--- src/rtl/display_ctrl_if.sv ---
// Pixel bus between the timing generator (master) and the display controller (slave).
// The master presents a pixel request plus the three candidate layer colours; the slave returns the arbitrated colour.
interface display_ctrl_if;
  logic       req;
  logic [9:0] col;
  logic [9:0] row;
  logic [7:0] bg_color;
  logic [7:0] snow_color;
  logic       snow_valid;
  logic [7:0] glyph_color;
  logic       glyph_valid;
  logic [7:0] color;

  modport master (
    output req, col, row, bg_color, snow_color, snow_valid, glyph_color, glyph_valid,
    input  color
  );

  modport slave (
    input  req, col, row, bg_color, snow_color, snow_valid, glyph_color, glyph_valid,
    output color
  );
endinterface

--- src/rtl/display_ctrl.sv ---
// Display controller: debounced snow toggle, per-frame latching of the layer configuration,
// and a 1-cycle glyph > snow > background pixel arbiter.
module display_ctrl #(
  parameter int DEBOUNCE_CYCLES = 500000
) (
  input  logic         clk,
  input  logic         rst,
  input  logic         snowButton,
  input  logic [7:0]   switches,
  display_ctrl_if.slave pix,
  output logic         frame_start,
  output logic         snow_en,
  output logic         glyph_en,
  output logic [3:0]   bg_sel,
  output logic [7:0]   frame_cnt
);

  localparam int CW = $clog2(DEBOUNCE_CYCLES + 1);
  localparam logic [CW-1:0] LAST = CW'(DEBOUNCE_CYCLES - 1);

  typedef enum logic [1:0] {IDLE, ARM, HELD, RELEASE} db_state_t;

  db_state_t     state;
  logic [CW-1:0] db_cnt;
  logic          sync_q1, sync_q2;
  logic          toggle_pending;
  logic          fs_hit;

  assign fs_hit = pix.req && (pix.row == 10'd0) && (pix.col == 10'd0);

  // db_cnt holds the number of consecutive samples already seen at the current level,
  // so a transition fires on the DEBOUNCE_CYCLES-th stable sample.
  always_ff @(posedge clk or posedge rst) begin
    if (rst) begin
      sync_q1        <= 1'b0;
      sync_q2        <= 1'b0;
      state          <= IDLE;
      db_cnt         <= '0;
      toggle_pending <= 1'b0;
    end else begin
      sync_q1 <= snowButton;
      sync_q2 <= sync_q1;
      if (fs_hit)
        toggle_pending <= 1'b0;
      case (state)
        IDLE: begin
          if (sync_q2) begin
            state  <= ARM;
            db_cnt <= CW'(1);
          end
        end
        ARM: begin
          if (!sync_q2) begin
            state  <= IDLE;
            db_cnt <= '0;
          end else if (db_cnt == LAST) begin
            state          <= HELD;
            db_cnt         <= '0;
            // Overrides the frame-boundary clear so a press landing on frame_start is kept.
            toggle_pending <= 1'b1;
          end else begin
            db_cnt <= db_cnt + CW'(1);
          end
        end
        HELD: begin
          if (!sync_q2) begin
            state  <= RELEASE;
            db_cnt <= CW'(1);
          end
        end
        RELEASE: begin
          if (sync_q2) begin
            state  <= HELD;
            db_cnt <= '0;
          end else if (db_cnt == LAST) begin
            state  <= IDLE;
            db_cnt <= '0;
          end else begin
            db_cnt <= db_cnt + CW'(1);
          end
        end
        default: begin
          state  <= IDLE;
          db_cnt <= '0;
        end
      endcase
    end
  end

  // Arbitration reads the enable registers before this edge's update, so pixel (0,0)
  // still sees the previous frame's configuration.
  always_ff @(posedge clk or posedge rst) begin
    if (rst) begin
      pix.color   <= 8'h00;
      frame_start <= 1'b0;
      snow_en     <= 1'b0;
      glyph_en    <= 1'b0;
      bg_sel      <= 4'h0;
      frame_cnt   <= 8'h00;
    end else begin
      frame_start <= fs_hit;
      if (!pix.req)
        pix.color <= 8'h00;
      else if (glyph_en && pix.glyph_valid)
        pix.color <= pix.glyph_color;
      else if (snow_en && pix.snow_valid)
        pix.color <= pix.snow_color;
      else
        pix.color <= pix.bg_color;
      if (fs_hit) begin
        bg_sel    <= switches[3:0];
        glyph_en  <= switches[4];
        snow_en   <= snow_en ^ toggle_pending;
        frame_cnt <= frame_cnt + 8'd1;
      end
    end
  end

endmodule

--- src/flat_wrapper.sv ---
// flat-port wrapper written by rule: the top's interface ports become plain ports
module display_ctrl_flat 
#(
  parameter int DEBOUNCE_CYCLES = 500000
)
  (clk, rst, snowButton, switches, frame_start, snow_en, glyph_en, bg_sel, frame_cnt, pix_req, pix_col, pix_row, pix_bg_color, pix_snow_color, pix_snow_valid, pix_glyph_color, pix_glyph_valid, pix_color);
  display_ctrl_if pix_i ();
  input  logic clk;
  input  logic rst;
  input  logic snowButton;
  input  logic [7:0] switches;
  output logic frame_start;
  output logic snow_en;
  output logic glyph_en;
  output logic [3:0] bg_sel;
  output logic [7:0] frame_cnt;
  input wire logic [$bits(pix_i.req)-1:0] pix_req;
  input wire logic [$bits(pix_i.col)-1:0] pix_col;
  input wire logic [$bits(pix_i.row)-1:0] pix_row;
  input wire logic [$bits(pix_i.bg_color)-1:0] pix_bg_color;
  input wire logic [$bits(pix_i.snow_color)-1:0] pix_snow_color;
  input wire logic [$bits(pix_i.snow_valid)-1:0] pix_snow_valid;
  input wire logic [$bits(pix_i.glyph_color)-1:0] pix_glyph_color;
  input wire logic [$bits(pix_i.glyph_valid)-1:0] pix_glyph_valid;
  output wire logic [$bits(pix_i.color)-1:0] pix_color;
  assign pix_i.req = pix_req;
  assign pix_i.col = pix_col;
  assign pix_i.row = pix_row;
  assign pix_i.bg_color = pix_bg_color;
  assign pix_i.snow_color = pix_snow_color;
  assign pix_i.snow_valid = pix_snow_valid;
  assign pix_i.glyph_color = pix_glyph_color;
  assign pix_i.glyph_valid = pix_glyph_valid;
  assign pix_color = pix_i.color;
  display_ctrl #(.DEBOUNCE_CYCLES(DEBOUNCE_CYCLES)) u_core (.clk(clk), .rst(rst), .snowButton(snowButton), .switches(switches), .pix(pix_i), .frame_start(frame_start), .snow_en(snow_en), .glyph_en(glyph_en), .bg_sel(bg_sel), .frame_cnt(frame_cnt));
endmodule
--- config.mk ---
export PLATFORM = asap7
export DESIGN_NAME = display_ctrl_flat
export DESIGN_NICKNAME = d
export VERILOG_FILES = /design/src/rtl/display_ctrl_if.sv /design/src/rtl/display_ctrl.sv /design/src/flat_wrapper.sv
export SDC_FILE = /design/constraint.sdc
export NUM_CORES = 1
export LEC_CHECK = 0
export ABC_CLOCK_PERIOD_IN_PS = 471
export BUFFER_PORTS_ARGS = -buffer_cell BUFx4_ASAP7_75t_R
export CORE_MARGIN = 1
export CORE_UTILIZATION = 57
export CORNER = BC
export DETAILED_ROUTE_END_ITERATION = 6
export GPL_ROUTABILITY_DRIVEN = 0
export PLACE_DENSITY = 0.86
export SLEW_MARGIN = 20
export SYNTH_ARGS = -nofsm -noshare
export SYNTH_HDL_FRONTEND = slang
export SYNTH_SLANG_ARGS = --single-unit
--- constraint.sdc ---
# times in ps, capacitances in fF
create_clock -name clk -period 471 [get_ports clk]
set_clock_uncertainty 10 [all_clocks]
set_input_delay 47.1 -clock clk [delete_from_list [all_inputs] [get_ports clk]]
set_output_delay 47.1 -clock clk [all_outputs]
set_load 5 [all_outputs]
After elaboration in Yosys (flattened, before gate mapping)

Index checks and enable logic that the tools add are counted.

Reductions and logical operators: 9
Add/sub/neg operators: 2
Eq/ne operators: 8
Bitwise operators: 1
Multiplexer cells: 20

Operators with widths:

| cell                    | number |
|---|---|
| $mux W19                | 5 |
| $pmux W19 S4            | 1 |
| $mux W8                 | 3 |
| $logic_not A10 Y1       | 2 |
| $add A19 B1 Y19 const B | 1 |
| $eq A19 B19 Y1 const B  | 1 |
| $mux W2                 | 6 |
| $add A8 B1 Y8 const B   | 1 |
| $pmux W2 S4             | 1 |
| $eq A2 B2 Y1 const B    | 2 |
| $logic_and A1 B1 Y1     | 4 |
| $mux W1                 | 4 |
| $reduce_and A4 Y1       | 1 |
| $ne A3 B1 Y1 const B    | 1 |
| $ne A3 B3 Y1 const B    | 1 |
| $eq A2 B1 Y1 const B    | 1 |
| $logic_not A2 Y1        | 1 |
| $ne A2 B1 Y1 const B    | 1 |
| $ne A2 B2 Y1 const B    | 1 |
| $reduce_and A2 Y1       | 1 |
| $xor A1 B1 Y1           | 1 |

Bits of input ports: 58
Register bits after elaboration: 47
Output and inout port bits: 23

Depth between registers and ports, before layout

Gate-level depths: netlist of run 1.

Depth in word-level cells: 7
Depth in mapped cells: 7
Mapped depth without buffers: 5

Least setup slack after synthesis of run 1

OpenSTA, ideal clock, no wires.

Path kind: reg2reg
Start: register u_core.db_cnt[4]
End: register u_core.db_cnt[12]
Library setup time: 14.7 ps
Clock period less this slack: 222.4 ps
Stages on the path, launching flop included: 6
Setup slack: 248.6 ps
Arrival: 197.7 ps
Path buffers: 0
Cells stage by stage: DFFASRHQNx1 -> OR3x1 -> OR4x1 -> OR5x1 -> XOR2x2 -> OA21x2

Cells in the longest elaborated chain, start to end: 4

RTL lines:

| element                                                  | RTL line                               | RTL |
|---|---|---|
| start, declared                                          | display_ctrl.sv:24                     | `logic [CW-1:0] db_cnt;` |
| start signal, assigned                                   | display_ctrl.sv:62                     | `db_cnt <= db_cnt + CW'(1);` |
| start signal, assigned                                   | display_ctrl.sv:79                     | `db_cnt <= db_cnt + CW'(1);` |
| $add A19 B1 Y19 / $eq A19 B19 Y1 (equally long branches) | --                                     |  |
| $mux W19 (*)                                             | display_ctrl.sv:56, display_ctrl.sv:75 |  |
| $mux W19 (on tied branches)                              | display_ctrl.sv:72, display_ctrl.sv:53 |  |
| $pmux W19 S4 (*)                                         | display_ctrl.sv:45                     | `case (state)` |

Every way passes the cells marked *; elsewhere a longest branch is shown, timed or not.
A chain may end at the register's enable or synchronous reset.

Worst setup path in the final report of run 1

Start: register u_core.db_cnt[2]
End: register u_core.db_cnt[12]

Same word-level chain as after synthesis.

==> results.cfg, run 1 <==
[job]
drv_cap = 0

[die]
dieArea_um2 = 101
die_h_um = 10.0
start_util_pct = 58.9
ios = 81
core_um2 = 62.6
die_w_um = 10.0
std_cell_rows = 29

[power]
power_density_nw_per_um2 = 4870
power_mw = 0.237
p_leak_nw = 25.0
peakVddDrop_v = 0.00171

[routing]
drt_iter0_drc = 106
num_vias = 2778
dr.pass1.iters = 4
ant_nets = 0
via_per_inst = 6.49
route.detailed.drc = 0
wl_per_cell_um = 1.69
wirelength_um = 723

[sta]
max_freq_ghz = 3.85
setup_slack_ps = 212
worst_slew_pin_slew_ps = 111
period_minus_slack_ps = 259
rsz0062_at_grt = no
slew_viol_final = 0
tns_ps = 0
hold_violations = 0
setup_viol = 0
finalCritPeriodShare_pct = 55.1
relSlewSlack_pct = 65.3

[yosys]
synth-simple-area-share_pct = 20.9
netlist_instances = 245
synthAdderAreaFrac_pct = 0
netlist_area_um2 = 36.8
synth_comb_area_leader = simple AND/OR/NAND/NOR gates
ys_warn_count = 1
synth-compound-area-share_pct = 19.2
synth_xor_area_share_pct = 5.27
synth_area_per_cell_um2 = 0.150
synth-seq-area-share_pct = 48.4
synth.distinct_cells = 30
synth.ff_latch_count = 47

[global_routing]
grt_max_degree = 48
grt-ovfl-total = 0
grt_pass1_wl_um = 1200
grtUsageTotal_pct = 9.12
grt_pass1_vias = 2723

[critical_path]
path_max_fanout = 13
crit_type = reg -> reg
crit_required_ps = 490
endpoint_kind = flop
worstPathArrival_ps = 278
start_kind = flop

[clocking]
clk_pin_slew_ps = 30
htreeDepth = 2
root_buffer = BUFx2
cts_hold_buffers = 1
cts_tree = built
cts_inserted_buffers = 5
cts_resized = 0
worstSkewPairLatency_ps = 41
cts_sinks = 47
cts_setup_buffers = 0
clk_path_buf_depth = 2

[placement]
dpl.hpwl_um = 571
placed_area_um2 = 47.9
numPortBuffers = 77
dp_slack_ps = 205

[worst_hold_path]
min_path_type = in -> reg

[layout]
num-nets-final = 428
antennaDiodeCount = 0
drive_above_1_share_pct = 35.1
finalInstanceArea_um2 = 48.7
syn_to_final_growth_pct = 32.2
fill_cells = 311

[run_status]
status = finished, final reports clean
-- path summary, 6_finish.rpt --
check | from | endpoint | slack [ps] | depth (start not counted)
min in group asynchronous | rst | u_core.db_cnt[1] | 26 | 3
max in group asynchronous | rst | u_core.db_cnt[16] | 393 | 3
worst min-delay path | snowButton | u_core.sync_q1 | 10 | 2
worst max register to register | u_core.db_cnt[2] | u_core.db_cnt[12] | 212 | 5
worst min register to register | u_core.sync_q1 | u_core.sync_q2 | 23 | 1
worst max-delay path | u_core.db_cnt[2] | u_core.db_cnt[12] | 212 | 5
-- worst max-delay path, stage by stage, from the launching register on --
cell	delay [ps]
DFFASRHQNx1	58
OR4x1	59
OR4x1	41
OR5x1	36
XOR2x2	25
OA21x2	15
-- cell families after synthesis --
kind of cell | after synthesis
buffers and inverters | 44
flip-flops | 47
AO/OA/AOI/OAI | 60
AND/OR/NAND/NOR | 81
other | 1
XOR/XNOR | 12
-- final cells by class --
class	instances	area (µm²)	area share, %
multi-input cells	153	16.7	34.3
well taps	58	1.69	3.47
clock buffers	7	0.773	1.59
inverters	37	1.62	3.32
flip-flops and latches	47	17.8	36.6
tie cells	47	2.06	4.22
repair buffers	79	8.02	16.5
-- flip-flops by register name, summed over array words and instances, names as in the netlist --
register and count:
u_core.db_cnt 19, u_core.bg_sel 4, u_core.toggle_pending 1, u_core.pix.color 8, u_core.frame_start 1, u_core.snow_en 1, u_core.glyph_en 1, u_core.frame_cnt 8
u_core.sync_q2 1, u_core.state 2, u_core.sync_q1 1
-- report_power, final --
group	switching, mW	internal (mW)
Combinational	0.0224	0.0262
Sequential	0.00229	0.102
Clock	0.0462	0.0384
Total	0.0709	0.166
-- metal layers --
layer / wire length [µm] / global-route usage [%] / share of wire, %
M2: 234 / 18.2 / 32
M6: 0 / 0 / 0
M4: 81 / 4.53 / 11
M5: 55 / 4.00 / 7.6
M7: 0 / 0 / 0
M3: 352 / 18.2 / 49
-- cells in the final DEF (no fill, tap or decap), types with 6 or more instances in the layout --
| cell | count |
|---|---|
| INVx1 | 37 |
| BUFx4 | 77 |
| TIEHIx1 | 47 |
| NAND2x1 | 10 |
| OR4x1 | 16 |
| AO21x1 | 9 |
| BUFx2 | 6 |
| AND3x1 | 11 |
| DFFASRHQNx1 | 47 |
| AOI21x1 | 6 |
| XNOR2x2 | 10 |
| OR3x1 | 15 |
| NOR2x1 | 10 |
| OAI21x1 | 9 |
| AO221x1 | 9 |
| OA211x2 | 8 |
| OA21x2 | 14 |
-- through the flow --
stage	util [%]	instances	hold slack, ps
after floorplan	-	291	20.8
final	77.8	428	10.3
after global routing	77.8	428	7.60
after global placement	76.5	420	21.5
after CTS	77.8	428	9.35
after detailed placement	76.5	420	23.2
-- Yosys cell counts --
| master | n | area share, % |
|---|---|---|
| AND2x2 | 5 | 1.2 |
| AND3x1 | 11 | 2.6 |
| AND4x1 | 2 | 0.55 |
| AO21x1 | 9 | 2.1 |
| AO221x1 | 9 | 3.6 |
| AO31x2 | 1 | 0.63 |
| AO32x1 | 1 | 0.32 |
| AOI21x1 | 6 | 1.9 |
| BUFx2 | 3 | 0.59 |
| BUFx3 | 3 | 0.71 |
| BUFx6f | 1 | 0.40 |
| DFFASRHQNx1 | 47 | 48 |
| INVx1 | 37 | 4.4 |
| NAND2x1 | 10 | 2.4 |
| NAND3x1 | 1 | 0.44 |
| NOR2x1 | 10 | 2.4 |
| NOR3x1 | 2 | 0.87 |
| OA211x2 | 8 | 2.5 |
| OA21x2 | 14 | 3.9 |
| OA31x2 | 1 | 0.59 |
| OAI21x1 | 9 | 2.9 |
| OAI22x1 | 2 | 0.79 |
| OR2x2 | 4 | 0.95 |
| OR3x1 | 15 | 3.6 |
| OR4x1 | 16 | 4.4 |
| OR5x1 | 5 | 1.6 |
| TIEHIx1 | 1 | 0.12 |
| XNOR2x1 | 1 | 0.48 |
| XNOR2x2 | 10 | 4.4 |
| XOR2x2 | 1 | 0.44 |
Power figures use the tool's default switching activity.
==> inputs of run 2 (changes only) <==
--- a/config.mk
+++ b/config.mk
@@ -5,14 +5,15 @@
 export SDC_FILE = /design/constraint.sdc
 export NUM_CORES = 1
 export LEC_CHECK = 0
-export ABC_CLOCK_PERIOD_IN_PS = 471
+export ABC_AREA = 1
+export ABC_CLOCK_PERIOD_IN_PS = 250
 export BUFFER_PORTS_ARGS = -buffer_cell BUFx4_ASAP7_75t_R
 export CORE_MARGIN = 1
-export CORE_UTILIZATION = 57
+export CORE_UTILIZATION = 56
 export CORNER = BC
 export DETAILED_ROUTE_END_ITERATION = 6
 export GPL_ROUTABILITY_DRIVEN = 0
-export PLACE_DENSITY = 0.86
+export PLACE_DENSITY = 0.83
 export SLEW_MARGIN = 20
 export SYNTH_ARGS = -nofsm -noshare
 export SYNTH_HDL_FRONTEND = slang
==> constraint.sdc (replaced) <==
# times in ps, capacitances in fF
create_clock -name clk -period 250 [get_ports clk]
set_clock_uncertainty 10 [all_clocks]
set_input_delay 25 -clock clk [delete_from_list [all_inputs] [get_ports clk]]
set_output_delay 25 -clock clk [all_outputs]
set_load 5 [all_outputs]
==> run 2 against run 1 <==
Net effect:
- core utilization fell by 3.6 points
- via count up 17%
- global-route usage shrank 0.56 points
- final area rose by 22%
- combinational power increased by 120%
- count of clock-buffer cells in the layout stayed put
- register-to-register slack got worse by 180 ps
- cell count rose by 29%
- first-iteration DRC count fell by 66%
- critical path depth rose by 2
- area after synthesis increased by 25%
- largest cell class is now multi-input gates
- highest routed layer unchanged
==> results.cfg, run 2 <==
[global_routing]
grt_pass1_wl_um = 1380
grtUsageTotal_pct = 8.56
m3_usage_pct = 18.2
grt_max_degree = 48
grt_pass1_vias = 3238
use_m2_pct = 15.9
grt_busiest_layer = M3
use_m4_pct = 4.50
grt-ovfl-total = 0

[critical_path]
endpoint_kind = flop
path_delay_family = flip-flops
slowest_stage = DFFASRHQNx1
crit_type = reg -> reg
cp_slowest_stage_delay_ps = 58
crit_buf_inv = 2
start_kind = flop
crit_chain = INVx1 > NOR2x1 > NAND3x1 > NOR2x1 > AOI21x1 > INVx4 > OAI22x1
path_max_fanout = 11
worstPathArrival_ps = 236
path_common_cell = NOR2x1
crit_required_ps = 267

[layout]
fin_util_pct = 74.2
num-nets-final = 542
syn_to_final_growth_pct = 29.3
drive_above_1_share_pct = 35.7
seq_area_um2 = 17.8
antennaDiodeCount = 0
biggestRegsByFlops = u_core.db_cnt (19), u_core.frame_cnt (8), u_core.pix.color (8)
final_common_cell = BUFx4
layout_common_cells = BUFx4, NAND2x1, DFFASRHQNx1, TIEHIx1, INVx1
fill_cells = 424
instances_no_fill = 551
regMostFlops = u_core.db_cnt
largest_reg_flops = 19
multi_input_area_um2 = 24.7

[sta]
tns_ps = 0
slew_viol_final = 0
max_freq_ghz = 4.57
hold_violations = 0
period_minus_slack_ps = 219
fin_hold_ws_ps = 1.58
setup_viol = 0
relSlewSlack_pct = 64.4
worst_slew_pin_slew_ps = 114
rsz0062_at_grt = no
finalCritPeriodShare_pct = 87.5

[clocking]
worstSkewPairLatency_ps = 42
cts_tree = built
cts_inserted_buffers = 5
clk_pin_slew_ps = 32
clk_path_buf_depth = 2
cts_sinks = 47
cts_setup_buffers = 0
htreeDepth = 2
root_buffer = BUFx2

[yosys]
synth.ff_latch_count = 47
ys_warn_count = 1
netlist_area_um2 = 46.1
synth-seq-area-share_pct = 38.6
synth_area_per_cell_um2 = 0.138
synth.area.top_cells = DFFASRHQNx1, NAND2x1, NOR2x1
yosysTopAreaCell = DFFASRHQNx1
netlist_instances = 335
ys_async_sr_fraction_pct = 100
synth_common_cells = NAND2x1, DFFASRHQNx1, INVx1
synth_ff_type = DFFASRHQNx1
synth_top_area_share_pct = 38.6
synth.distinct_cells = 30
yosys.cell_count.top_type = NAND2x1

[placement]
dp_cells = 520
dpl.hpwl_um = 670
numPortBuffers = 77

[routing]
via_per_inst = 5.88
drt_iter0_drc = 36
num_vias = 3242
wirelength_um = 839
dr.pass1.iters = 3
wl_per_cell_um = 1.52
ant_nets = 0
route.detailed.drc = 0

[run_status]
status = finished, final reports clean

[die]
std_cell_rows = 33
die_h_um = 11.1
core_um2 = 80.4
ios = 81
dieArea_um2 = 123
start_util_pct = 57.4
die_w_um = 11.1

[power]
power_density_nw_per_um2 = 7430
p_leak_nw = 32.6
power_mw = 0.443
peakVddDrop_v = 0.00248

[job]
drv_cap = 0

[worst_hold_path]
min_path_type = in -> async
-- run 2: cell count changes after synthesis, moves of 8 or more --
cell,change
OA211x2,-8
INVx1,+9
AO221x1,-9
XOR2x2,+15
NAND2x1,+43
NAND3x1,+9
OR3x1,-13
OR4x1,-11
NOR2x1,+23
OAI21x1,+11
-- run 2: worst paths after layout --
check	from	endpoint	slack, ps	cells past startpoint
max	u_core.db_cnt[12]	u_core.db_cnt[5]	31	7
min	rst	u_core.bg_sel[1]	2	3
max reg2reg	u_core.db_cnt[12]	u_core.db_cnt[5]	31	7
min reg2reg	u_core.sync_q1	u_core.sync_q2	22	1
max in group asynchronous	rst	u_core.state[0]	194	3
min in group clk	pix_req	u_core.pix.color[2]	3	3
-- run 2: routing by layer --
metal | vias up | routed length, µm
M1 | 1314 | -
M2 | 1710 | 270
M3 | 173 | 433
M4 | 45 | 89
M5 | 0 | 45
M6 | 0 | 0
M7 | - | 0
-- run 2: cell type report --
cell class / count / share of cell area (%)
Clock inverter: 1 / 0.171
Sequential cell: 47 / 29.9
Tie cell: 47 / 3.45
Clock buffer: 7 / 1.03
Timing Repair Buffer: 107 / 17.0
Tap cell: 66 / 3.23
Inverter: 50 / 3.81
Multi-Input combinational cell: 226 / 41.4
-- run 2: power by group --
group | internal (mW) | switching (mW) | total, mW
Clock | 0.0540 | 0.0910 | 0.145
Combinational | 0.0560 | 0.0495 | 0.106
Sequential | 0.188 | 0.00494 | 0.193
Total | 0.298 | 0.145 | 0.443
-- run 2: metrics by stage --
step           setup slack [ps]  cell area (µm²)
2_1_floorplan              50.9             48.1
3_3_place_gp               42.6             57.3
3_5_place_dp               40.8             57.3
4_1_cts                    35.2             58.9
5_1_grt                    27.9             59.6
6_report                   31.1             59.6
-- run 2: worst min-delay path, stage by stage --
cell and delay (ps):
BUFx4 15, INVx1 5, BUFx3 38
-- run 2: repair_timing --
item / 4_1_cts / 5_1_grt
endpoints found under the hold margin: 7 / 10
gates resized for setup: 0 / 0
hold buffers: 13 / 10
-- run 2: kinds of logic (layout without fill, tap and decap cells) --
group / count (synthesis) / in the layout / synth area share, %
compound gates: 64 / 64 / 15.5
xor+xnor: 21 / 21 / 7.30
buf+inv: 61 / 165 / 7.71
flops: 47 / 47 / 38.6
other cells: 1 / 47 / 0.0948
simple gates: 141 / 141 / 30.8
